[src/rtl/irq_controller.sv]
// rtl/irq_controller.sv - prioritised interrupt controller with bus registers; optional IRQ_CTRL_EDGE_DETECT_EN
module irq_controller #(
    parameter int NUM_SRC = 8,
    parameter int ID_W    = 5
) (
    input  logic               clk,
    input  logic               reset,
    input  logic [NUM_SRC-1:0] src,
    output logic               IRQ,
    input  logic               IACK,
    input  logic               sel,
    input  logic [3:0]         addr,
    input  logic [31:0]        wdata,
    input  logic [3:0]         we,
    output logic [31:0]        rdata,
    output logic               busy
);

    typedef enum logic [1:0] {
        S_IDLE    = 2'd0,
        S_REQ     = 2'd1,
        S_SERVICE = 2'd2
    } state_t;

    state_t             r_state;
    state_t             w_state_next;
    logic [NUM_SRC-1:0] r_pending;
    logic [NUM_SRC-1:0] r_enable;
    logic               r_cause_valid;
    logic [ID_W-1:0]    r_cause_id;
    logic               r_irq;
    logic               r_busy;

    logic [NUM_SRC-1:0] w_pending_next;
    logic [NUM_SRC-1:0] w_active;
    logic [NUM_SRC-1:0] w_src_mask;
    logic [NUM_SRC-1:0] w_wr_bits;
    logic [NUM_SRC-1:0] w_win_onehot;
    logic [ID_W-1:0]    w_win_id;
    logic               w_any;
    logic               w_wr;
    logic               w_wr_pending;
    logic               w_wr_enable;
    logic               w_wr_eoi;
    logic               w_capture;
    logic               w_eoi_accept;
    logic               w_unused;

    assign w_wr         = sel && (we != 4'b0000);
    assign w_wr_pending = w_wr && (addr[3:2] == 2'd0);
    assign w_wr_enable  = w_wr && (addr[3:2] == 2'd1);
    assign w_wr_eoi     = w_wr && (addr[3:2] == 2'd3);
    assign w_active     = r_pending & r_enable;
    assign w_any        = |w_active;
    assign w_wr_bits    = wdata[NUM_SRC-1:0] & w_src_mask;
    assign w_unused     = ^{addr[1:0], wdata[31:NUM_SRC]};

    assign IRQ  = r_irq;
    assign busy = r_busy;

    // Expand byte enables to a per-source bit mask
    always_comb begin
        w_src_mask = '0;
        for (int i = 0; i < NUM_SRC; i++) begin
            w_src_mask[i] = we[i / 8];
        end
    end

    // Fixed priority: the lowest active index wins
    always_comb begin
        w_win_id     = '1;
        w_win_onehot = '0;
        for (int i = NUM_SRC - 1; i >= 0; i--) begin
            if (w_active[i]) begin
                w_win_id     = ID_W'(i);
                w_win_onehot = '0;
                w_win_onehot[i] = 1'b1;
            end
        end
    end

`ifdef IRQ_CTRL_EDGE_DETECT_EN
    logic [NUM_SRC-1:0] r_src_prev;
    logic [NUM_SRC-1:0] w_clr;

    // Rising edges set pending; clears from software or capture lose to a same-cycle set
    always_comb begin
        w_clr = '0;
        if (w_wr_pending)
            w_clr = w_clr | w_wr_bits;
        if (w_capture && w_any)
            w_clr = w_clr | w_win_onehot;
        w_pending_next = (r_pending & ~w_clr) | (src & ~r_src_prev);
    end

    // Source history for edge detection
    always_ff @(posedge clk or negedge reset) begin
        if (!reset)
            r_src_prev <= '0;
        else
            r_src_prev <= src;
    end
`else
    logic w_unused_level;
    assign w_unused_level = ^{w_wr_pending, w_win_onehot};

    // Level mode: pending simply mirrors the sampled source lines
    always_comb begin
        w_pending_next = src;
    end
`endif

    // Request/service sequencing
    always_comb begin
        w_state_next = r_state;
        w_capture    = 1'b0;
        w_eoi_accept = 1'b0;
        case (r_state)
            S_IDLE: begin
                if (w_any)
                    w_state_next = S_REQ;
            end
            S_REQ: begin
                if (IACK) begin
                    w_state_next = S_SERVICE;
                    w_capture    = 1'b1;
                end
            end
            S_SERVICE: begin
                if (w_wr_eoi) begin
                    w_state_next = S_IDLE;
                    w_eoi_accept = 1'b1;
                end
            end
            default: w_state_next = S_IDLE;
        endcase
    end

    // State register with IRQ and busy registered from the next state
    always_ff @(posedge clk or negedge reset) begin
        if (!reset) begin
            r_state <= S_IDLE;
            r_irq   <= 1'b0;
            r_busy  <= 1'b0;
        end else begin
            r_state <= w_state_next;
            r_irq   <= (w_state_next == S_REQ);
            r_busy  <= (w_state_next == S_SERVICE);
        end
    end

    // Pending, enable and cause registers
    always_ff @(posedge clk or negedge reset) begin
        if (!reset) begin
            r_pending     <= '0;
            r_enable      <= '0;
            r_cause_valid <= 1'b0;
            r_cause_id    <= '0;
        end else begin
            r_pending <= w_pending_next;
            if (w_wr_enable)
                r_enable <= (r_enable & ~w_src_mask) | w_wr_bits;
            if (w_capture) begin
                // Active vector gone by acknowledge time means a spurious interrupt
                r_cause_valid <= w_any;
                r_cause_id    <= w_any ? w_win_id : '1;
            end else if (w_eoi_accept) begin
                r_cause_valid <= 1'b0;
                r_cause_id    <= '0;
            end
        end
    end

    // Combinational register read-back
    always_comb begin
        rdata = '0;
        if (sel) begin
            case (addr[3:2])
                2'd0: rdata[NUM_SRC-1:0] = r_pending;
                2'd1: rdata[NUM_SRC-1:0] = r_enable;
                2'd2: begin
                    rdata[31]        = r_cause_valid;
                    rdata[ID_W-1:0]  = r_cause_id;
                end
                default: rdata = '0;
            endcase
        end
    end

endmodule

[config.mk]
export PLATFORM = asap7
export DESIGN_NAME = irq_controller
export DESIGN_NICKNAME = d
export VERILOG_FILES = /design/src/rtl/irq_controller.sv
export SDC_FILE = /design/constraint.sdc
export NUM_CORES = 1
export LEC_CHECK = 0
export BUFFER_PORTS_ARGS = -buffer_cell BUFx2_ASAP7_75t_R
export CORE_MARGIN = 0.75
export CORE_UTILIZATION = 35
export CORNER = BC
export DETAILED_ROUTE_END_ITERATION = 16
export GPL_TIMING_DRIVEN = 0
export HOLD_SLACK_MARGIN = 8.0
export PLACE_DENSITY = 0.66
export SLEW_MARGIN = 20
export SYNTH_ARGS = -nofsm -noshare
export SYNTH_HDL_FRONTEND = slang
export SYNTH_SLANG_ARGS = --single-unit
[constraint.sdc]
# times in ps, capacitances in fF
create_clock -name clk -period 330 [get_ports clk]
set_input_delay 33 -clock clk [delete_from_list [all_inputs] [get_ports clk]]
set_output_delay 33 -clock clk [all_outputs]
set_load 2 [all_outputs]
==> results of run 1 <==
cell usage after synthesis, types with 2 or more instances:
cell type / n / area share (%)
BUFx6f: 2 / 1.5
OA211x2: 5 / 3.0
AND4x1: 4 / 2.1
OA22x2: 2 / 1.5
DFFASRHQNx1: 23 / 45
INVx1: 17 / 3.8
NAND2x1: 6 / 2.7
OAI22x1: 4 / 3.0
AND3x1: 3 / 1.3
AO22x1: 3 / 2.0
OA222x2: 2 / 1.8
NOR2x1: 9 / 4.0
AO21x1: 9 / 4.0
OA21x2: 5 / 2.6
BUFx2: 24 / 9.0
AND2x2: 7 / 3.1
AO32x1: 2 / 1.2
OR2x2: 5 / 2.2
worst paths after layout:
check / end / slack (ps) / depth (start not counted)
hold reg to reg: r_state[0] / 44 / 1
hold / removal: r_state[0] / 12 / 3
min in group asynchronous: busy / 12 / 2
max in group asynchronous: r_enable[2] / 299 / 2
setup / recovery: rdata[2] / 130 / 4
setup reg to reg: r_cause_id[3] / 179 / 3
power by group through the flow:
stage          Sequential (W)  Clock (W)  Combinational, W
3_5_place_dp         0.000153          0          0.000126
5_1_grt              0.000152  0.0000524          0.000139
6_report             0.000149  0.0000486          0.000132
3_3_place_gp         0.000152          0          0.000125
4_1_cts              0.000150  0.0000495          0.000132
2_1_floorplan        0.000148          0          0.000101
metrics by stage:
step	setup WS [ps]	hold slack, ps	instances	power, W	cell area (um^2)
2_1_floorplan	183	16.1	187	0.000249	21.4
6_report	130	11.7	304	0.000329	27.6
4_1_cts	130	10.7	304	0.000331	27.6
3_3_place_gp	146	34.0	276	0.000277	25.5
5_1_grt	124	9.52	304	0.000343	27.6
3_5_place_dp	144	34.1	276	0.000278	25.5
flip-flops by register name, indices dropped and copies added (netlist names):
register / flops
r_pending: 8
r_cause_id: 4
r_state: 1
r_cause_valid: 1
r_enable: 8
busy: 1
per-layer routing:
metal / part of all wire, % / wire length, um / vias up / track usage (%)
M1: - / - / 625 / -
M2: 37 / 135 / 763 / 12.5
M3: 46 / 171 / 100 / 12.2
M4: 8.7 / 32 / 39 / 1.73
M5: 8.1 / 30 / 0 / 3.47
M6: 0 / 0 / 0 / 0
M7: 0 / 0 / - / 0
final cells by class:
class	instances	area share [%]
sequential	23	31.6
clock buffer	3	0.792
tap	54	5.71
buffer	27	8.35
inverter	19	3.22
timing repair buffer	59	15.6
tie	46	7.29
multi-input combinational	72	27.2
clock inverter	1	0.317
repair_timing:
| item | 4_1_cts | 5_1_grt |
|---|---|---|
| hold buffers | 24 | 0 |
| hold endpoints to repair | 38 | 0 |
| setup buffers | 0 | 0 |
| endpoints found under the setup margin | 0 | 0 |
kinds of logic after synthesis:
family | Yosys count | synth area share [%]
compound gates | 36 | 21.9
buf+inv | 46 | 16.4
flops | 23 | 44.7
other cells | 2 | 0.449
simple gates | 36 | 16.5
worst min-delay path: cells and delay by family:
| kind | cells | cell delay (ps) |
|---|---|---|
| AOI/OAI and AO/OA | 2 | 19 |
| buffers and inverters | 1 | 11 |
==> summary.txt, run 1 <==
Run status
  • Status: finished, final reports clean

Timing
  • Setup Skew: 3.91 ps
  • Slew HR: 76.6%
  • Final TNS setup: 0 ps
  • RSZ-0062 raised after global routing: false
  • F_max: 5000 MHz
  • Max-slew violations: 0
  • Final Hold Viols: 0
  • Slew @ Worst Pin: 74.8 ps
  • Final Cycle Share: 60.6%
  • Setup violations, final: 0
  • Final min period: 200 ps

Die
  • I/O pin cnt: 86
  • Die Span Y: 8.96 um
  • Starting Density: 35.9%
  • Core area: 54.3 um^2
  • DIE AREA: 80.3 um^2
  • Site row count: 27
  • Die Width: 8.96 um

Global routing
  • GRT Resource Usage Total: 6.09%
  • First-pass GRT wire length: 609 um
  • Vias in the first global route: 1,502
  • Total congestion overflow: 0
  • Largest net degree at the start of global routing: 24

Logic synthesis
  • #FFs+latches synth: 23
  • Post-synth top flop: DFFASRHQNx1
  • Mapped Avg Cell Area: 0.136 um^2
  • Post-synthesis sequential area ratio: 44.7%
  • Netlist cell types: 29
  • Post-synthesis instance total: 143
  • Synth warn: 1
  • Syn Std Cell Area: 19.5 um^2
  • Ys async rst share: 100%

Detailed routing
  • Iter 0 DRT Violations: 34
  • Drt drc: 0
  • Drt wl/cell: 1.21 um
  • Wirelength, routed: 369 um
  • Vias: 1,527
  • ANT nets after route: 0
  • Initial DRT Pass Iterations: 2
  • Via density: 5.02

Pwr
  • Sw Ratio: 35.8%
  • Clk pwr share: 14.8%
  • Switching power: 0.000118 W
  • Leak: 13.1 nW
  • Internal Power: 0.000211 W
  • Logic pwr share: 39.9%
  • Sequential Power Share: 45.3%
  • Pwr per Cell Area: 11,900 nW/um^2
  • VDD IR max: 2610 uV

Run
  • Max-Cap Viols: 0

Worst setup path
  • Crit path capture type: output port
  • Worst Setup SP: r_enable[2]
  • Worst r2r src: r_enable[0]
  • Crit path launch type: flop
  • CP max stage delay: 62 ps
  • CP Max Fanout: 6
  • Critical path class: flop to output port
  • Worst EP required: 297 ps
  • CP top delay family: flip-flops
  • WP data arrival: 167 ps
  • CP max-delay cell: DFFASRHQNx1
  • CP cell instances: NAND2x1 -> OA211x2 -> OA21x2 -> BUFx2
  • Crit path buffers/inverters: 1

Clock network
  • Clock Latency Late Sink: 37 ps
  • # H-tree levels: 1
  • Cts bufs inserted: 3
  • TritonCTS clock tree: built
  • Clk slew on worst S/H paths: 31 ps
  • CTS max path bufs: 2
  • # clock sinks: 23
  • CTS root buffer: BUFx2
  • CTS resizes: 0

Finish
  • Most common cell after layout, fill and taps aside: BUFx2
  • Area grow syn2layout: 41.6%
  • Most frequent cells in the layout: BUFx2, TIELOx1, DFFASRHQNx1, TIEHIx1, INVx1
  • Layout Nets: 303
  • Utilization after layout: 50.8%
  • Fill cell count: 328
  • Layout cell share with drive strength beyond 1: 47.6%
  • Multi-input logic area: 7.49 um^2
  • FF/Latch Area: 8.72 um^2
  • # diodes: 0

Place
  • # port buffers: 35
  • Hpwl dp: 301 um
  • RePlAce Congestion: 0.535

Hold path
  • Hold Path Class: primary input to flop
  • Hold path start: IACK
Power figures use the tool's default switching activity.
==> run 2: changes to the inputs <==
==> constraint.sdc (replaced) <==
# times in ps, capacitances in fF
create_clock -name clk -period 200 [get_ports clk]
set_input_delay 20 -clock clk [delete_from_list [all_inputs] [get_ports clk]]
set_output_delay 20 -clock clk [all_outputs]
set_load 2 [all_outputs]
==> run 2 against run 1 <==
Against the previous run:
- count of clock-buffer cells in the layout did not move
- flip-flop and latch count did not move
- design area rose by 4.8%
- sequential power rose by 65%
- total power rose by 67%
- clock power rose by 65%
- combinational power rose by 70%
- highest routed layer unchanged
==> summary.txt, run 2 (synthesis gave the netlist of run 1 again) <==
Pwr
  • VDD IR max: 4210 uV (was 2610 uV)
  • Design Power: 0.000551 W (was 0.000329 W)
  • Leak: 13.9 nW (was 13.1 nW)
  • Pwr per Cell Area: 19,100 nW/um^2 (was 11,900 nW/um^2)

Worst setup path
  • CP Max Fanout: 6 (unchanged)
  • CP max stage delay: 62 ps (about the same)
  • CP max-delay cell: DFFASRHQNx1 (unchanged)
  • Critical path class: flop to output port (unchanged)
  • Crit path capture type: output port (unchanged)
  • Cells on worst reg2reg path: 3 (unchanged)
  • CP cell instances: NAND2x1 -> OA211x2 -> OA21x2 -> BUFx2 (unchanged)
  • WP data arrival: 167 ps (about the same)
  • Worst EP required: 180 ps (was 297 ps)
  • Crit path launch type: flop (unchanged)

Global routing
  • Vias in the first global route: 1,617 (was 1,502)
  • Largest net degree at the start of global routing: 24 (unchanged)
  • Total congestion overflow: 0 (unchanged)
  • First-pass GRT wire length: 646 um (was 609 um)
  • GRT Resource Usage Total: 6.45% (was 6.09%)

Finish
  • Area grow syn2layout: 48.3% (was 41.6%)
  • FF/Latch Area: 8.72 um^2 (unchanged)
  • Largest regs: r_enable: 8 flops, r_pending: 8 flops, r_cause_id: 4 flops (unchanged)
  • Layout Nets: 321 (was 303)
  • Most frequent cells in the layout: BUFx2, TIELOx1, DFFASRHQNx1, TIEHIx1, INVx1 (unchanged)
  • Most common cell after layout, fill and taps aside: BUFx2 (unchanged)
  • Layout cell share with drive strength beyond 1: 51.1% (was 47.6%)
  • # diodes: 0 (unchanged)
  • Multi-input logic area: 7.49 um^2 (unchanged)
  • Fill cell count: 323 (was 328)

Detailed routing
  • Vias: 1,600 (was 1,527)
  • Drt drc: 0 (unchanged)
  • Wirelength, routed: 391 um (was 369 um)
  • WL M4: 32 um (unchanged)
  • Drt wl/cell: 1.21 um (about the same)
  • Initial DRT Pass Iterations: 2 (unchanged)
  • ANT nets after route: 0 (unchanged)
  • WL M2: 141 um (was 135 um)
  • Via density: 4.97 (was 5.02)
  • Iter 0 DRT Violations: 47 (was 34)
  • DR WL M3: 185 um (was 171 um)

Timing
  • Setup Skew: 3.88 ps (was 3.91 ps)
  • Slew @ Worst Pin: 71.3 ps (was 74.8 ps)
  • Slew HR: 77.7% (was 76.6%)
  • Final min period: 187 ps
  • Final TNS setup: 0 ps (unchanged)
  • Max-slew violations: 0 (unchanged)
  • RSZ-0062 raised after global routing: false (unchanged)
  • Setup violations, final: 0 (unchanged)
  • F_max: 5360 MHz
  • Final Hold Viols: 0 (unchanged)
  • Final Cycle Share: 93.4%

Clock network
  • CTS resizes: 0 (unchanged)
  • CTS max path bufs: 2 (unchanged)
  • Cts hold-fix bufs: 42 (was 24)
  • CTS root buffer: BUFx2 (unchanged)
  • TritonCTS clock tree: built (unchanged)
  • Clock Latency Late Sink: 37 ps (about the same)
  • # H-tree levels: 1 (unchanged)
  • Cts bufs inserted: 3 (unchanged)
  • # clock sinks: 23 (unchanged)
  • Post-CTS Setup Repair Bufs: 0 (unchanged)
  • Clk slew on worst S/H paths: 31 ps (about the same)

Die
  • DIE AREA: 80.3 um^2 (unchanged)
  • Die Span Y: 8.96 um (unchanged)
  • Starting Density: 35.9% (unchanged)
  • Die Width: 8.96 um (unchanged)
  • Site row count: 27 (unchanged)
  • Core area: 54.3 um^2 (unchanged)
  • I/O pin cnt: 86 (unchanged)

Run
  • Max-Cap Viols: 0 (unchanged)

Hold path
  • WHS Path Cells: 4 (was 3)
  • Hold Path Class: primary input to flop (unchanged)

Run status
  • Status: finished, final reports clean (unchanged)

Place
  • RePlAce Congestion: 0.535 (unchanged)
  • Hpwl dp: 301 um (unchanged)
  • # port buffers: 35 (unchanged)
## run 2: cell count changes in the layout (fill, tap and decap cells not counted)
cell / change
BUFx2: +18
## run 2: path summary, 6_finish.rpt
kind	to	startpoint	slack, ps
setup reg to reg	r_cause_id[3]	r_enable[0]	49
setup / recovery	rdata[2]	r_enable[2]	13
max in group asynchronous	r_pending[5]	reset	171
hold / removal	r_state[0]	IACK	11
min in group asynchronous	r_pending[3]	reset	12
hold reg to reg	r_state[0]	r_state[0]	44
## run 2: power by group
| part | total [W] | switching (W) | internal, W |
|---|---|---|---|
| sequential | 0.000246 | 0.0000403 | 0.000206 |
| combinational | 0.000225 | 0.000100 | 0.000125 |
| clock | 0.0000803 | 0.0000563 | 0.0000240 |
## run 2: layout make-up
class | instances | area share (%)
clock inverter | 1 | 0.303
clock buffer | 3 | 0.756
tie | 46 | 6.96
inverter | 19 | 3.08
multi-input combinational | 72 | 25.9
tap | 54 | 5.45
buffer | 27 | 7.97
timing repair buffer | 77 | 19.4
sequential | 23 | 30.2
## run 2: per-stage QoR
stage | hold slack, ps | utilization (%) | instances | area, um^2 | setup WS (ps)
after detailed placement | 21.1 | 47.0 | 276 | 25.5 | 40.5
after floorplan | 3.10 | - | 187 | 21.4 | 59.9
final | 10.5 | 53.2 | 322 | 28.9 | 13.3
after global routing | 8.19 | 53.2 | 322 | 28.9 | 7.00
after global placement | 21.0 | 47.0 | 276 | 25.5 | 41.8
after CTS | 9.19 | 53.2 | 322 | 28.9 | 12.6
## run 2: worst max-delay path: cells and delay by family, from the launching register on
family          cells  cell delay, ps
compound gates      2              44
buf+inv             1              15
flops               1              62
simple gates        1               8
## run 2: per-layer routing
metal	global-route usage (%)	share of wire, %	vias up
M1	-	-	661
M2	12.9	36	809
M3	13.1	47	93
M4	1.84	8.2	37
M5	3.63	7.9	0
M6	0	0	0
M7	0	0	-
==> run 3: changes to the inputs <==
--- a/config.mk
+++ b/config.mk
@@ -10,7 +10,6 @@
 export CORE_UTILIZATION = 35
 export CORNER = BC
 export DETAILED_ROUTE_END_ITERATION = 16
-export GPL_TIMING_DRIVEN = 0
 export HOLD_SLACK_MARGIN = 8.0
 export PLACE_DENSITY = 0.66
 export SLEW_MARGIN = 20
==> run 3 against run 2 <==
Against the previous run:
- routed wire length fell by 5.9%
- setup slack improved by 1.6 ps
- combinational power is 6% lower
- non-clock buffer count shrank 25
- critical path depth did not move
- largest cell class unchanged
==> summary.txt, run 3 (synthesis gave the netlist of run 1 again) <==
Clock network
  • # clock sinks: 23 (unchanged)
  • CTS max path bufs: 2 (unchanged)
  • Clk slew on worst S/H paths: 27 ps (was 31 ps)
  • Clock Latency Late Sink: 35 ps (was 37 ps)
  • Post-CTS Setup Repair Bufs: 0 (unchanged)
  • Cts bufs inserted: 3 (unchanged)
  • CTS resizes: 0 (unchanged)
  • # H-tree levels: 1 (unchanged)
  • CTS root buffer: BUFx2 (unchanged)
  • TritonCTS clock tree: built (unchanged)

Finish
  • Layout cell share with drive strength beyond 1: 46.1% (was 51.1%)
  • Most frequent cells in the layout: BUFx2, TIELOx1, DFFASRHQNx1, TIEHIx1, INVx1 (unchanged)
  • Most common cell after layout, fill and taps aside: BUFx2 (unchanged)
  • Layout Nets: 296 (was 321)
  • # diodes: 0 (unchanged)
  • Area grow syn2layout: 37.3% (was 48.3%)
  • Finished Cell Area: 26.8 um^2 (was 28.9 um^2)
  • Largest regs: r_enable: 8 flops, r_pending: 8 flops, r_cause_id: 4 flops (unchanged)

Pwr
  • VDD IR max: 3700 uV (was 4210 uV)
  • Leak: 11.7 nW (was 13.9 nW)
  • Pwr per Cell Area: 20,000 nW/um^2 (was 19,100 nW/um^2)
  • Design Power: 0.000535 W (was 0.000551 W)

Timing
  • F_max: 5400 MHz (was 5360 MHz)
  • Final Hold Viols: 0 (unchanged)
  • RSZ-0062 raised after global routing: false (unchanged)
  • Setup Skew: 3.13 ps (was 3.88 ps)
  • Final Cycle Share: 92.6% (was 93.4%)
  • Max-slew violations: 0 (unchanged)
  • Final min period: 185 ps (was 187 ps)
  • Slew HR: 75.9% (was 77.7%)
  • Setup violations, final: 0 (unchanged)
  • Slew @ Worst Pin: 77.0 ps (was 71.3 ps)
  • Final TNS setup: 0 ps (unchanged)

Global routing
  • Total congestion overflow: 0 (unchanged)
  • First-pass GRT wire length: 624 um (was 646 um)
  • Vias in the first global route: 1,557 (was 1,617)
  • Largest net degree at the start of global routing: 24 (unchanged)
  • GRT Resource Usage Total: 6.05% (was 6.45%)

Detailed routing
  • WL M2: 132 um (was 141 um)
  • Wirelength, routed: 368 um (was 391 um)
  • Vias: 1,515 (was 1,600)
  • ANT nets after route: 0 (unchanged)
  • Drt wl/cell: 1.24 um (was 1.21 um)
  • Iter 0 DRT Violations: 30 (was 47)
  • Drt drc: 0 (unchanged)
  • Via density: 5.10 (was 4.97)
  • DR WL M3: 175 um (was 185 um)
  • WL M4: 30 um (was 32 um)
  • Initial DRT Pass Iterations: 4 (was 2)

Worst setup path
  • R2R Path End: r_cause_id[3] (unchanged)
  • FF-to-FF setup slack: 50 ps (was 49 ps)
  • Crit path launch type: flop (unchanged)
  • Critical path class: flop to output port (unchanged)
  • Crit path capture type: output port (unchanged)
  • Worst EP required: 180 ps (about the same)
  • Cells on worst reg2reg path: 3 (unchanged)
  • WP data arrival: 165 ps (was 167 ps)
  • CP Max Fanout: 6 (unchanged)
  • Worst r2r src: r_enable[0] (unchanged)

Place
  • Hpwl dp: 289 um (was 301 um)
  • Placed Area: 23.4 um^2 (was 25.5 um^2)
  • RePlAce Congestion: 0.534 (was 0.535)
  • # port buffers: 36 (was 35)

Die
  • Die Span Y: 8.96 um (unchanged)
  • Starting Density: 35.9% (unchanged)
  • DIE AREA: 80.3 um^2 (unchanged)
  • I/O pin cnt: 86 (unchanged)
  • Die Width: 8.96 um (unchanged)
  • Core area: 54.3 um^2 (unchanged)
  • Site row count: 27 (unchanged)

Hold path
  • Hold Path Class: primary input to flop (unchanged)
  • WHS Path Cells: 4 (unchanged)
  • Hold Path End: r_state[0] (unchanged)
  • Hold path start: IACK (unchanged)

Run status
  • Status: finished, final reports clean (unchanged)

Run
  • Max-Cap Viols: 0 (unchanged)
## run 3: final cells by class
cell class              count  area [um^2]
clock buffers               4        0.292
well taps                  54         1.57
tie cells                  46         2.01
multi-input cells          72         7.49
fillers                   330         27.6
inverters                  19        0.889
repair buffers             79         5.77
flip-flops and latches     23         8.72
## run 3: what timing repair did
action / CTS / global route
endpoints found under the hold margin: 40 / 1
setup endpoints to repair: 0 / 0
hold buffers: 41 / 1
## run 3: critical path, stage by stage (launching register included)
cell         delay, ps
DFFASRHQNx1         61
NAND2x1              8
OA211x2             28
OA21x2              17
BUFx2               15
## run 3: worst max path at each step
stage                start             to  slack [ps]  cells past startpoint
2_1_floorplan   r_state[0]  r_cause_id[1]          60                      4
3_3_place_gp       addr[2]  r_cause_id[2]          53                      5
3_5_place_dp       addr[2]  r_cause_id[2]          52                      5
4_1_cts        r_enable[2]       rdata[2]          14                      4
5_1_grt        r_enable[2]       rdata[2]          10                      4
6_report       r_enable[2]       rdata[2]          15                      4
## run 3: metal layers
metal / global-route usage [%] / vias up / part of all wire [%]
M4: 1.63 / 40 / 8.2
M1: - / 611 / -
M7: 0 / - / 0
M2: 12.3 / 774 / 36
M6: 0 / 0 / 0
M3: 12.2 / 90 / 48
M5: 3.41 / 0 / 7.9
## run 3: where the power goes
part	switching, W	internal [W]	leakage (nW)	total [W]
Sequential	0.0000405	0.000206	2.67	0.000246
Clock	0.0000493	0.0000269	0.174	0.0000762
Combinational	0.0000973	0.000115	8.81	0.000212
## run 3: per-stage QoR
| stage | setup slack (ps) | util (%) | hold WS [ps] | instances |
|---|---|---|---|---|
| final | 14.8 | 49.2 | 11.8 | 297 |
| after global routing | 9.57 | 49.2 | 10.7 | 297 |
| after CTS | 14.0 | 49.1 | 8.35 | 296 |
| after detailed placement | 51.8 | 43.1 | 21.1 | 251 |
| after global placement | 53.0 | 43.1 | 21.1 | 251 |
| after floorplan | 59.9 | - | 3.10 | 187 |
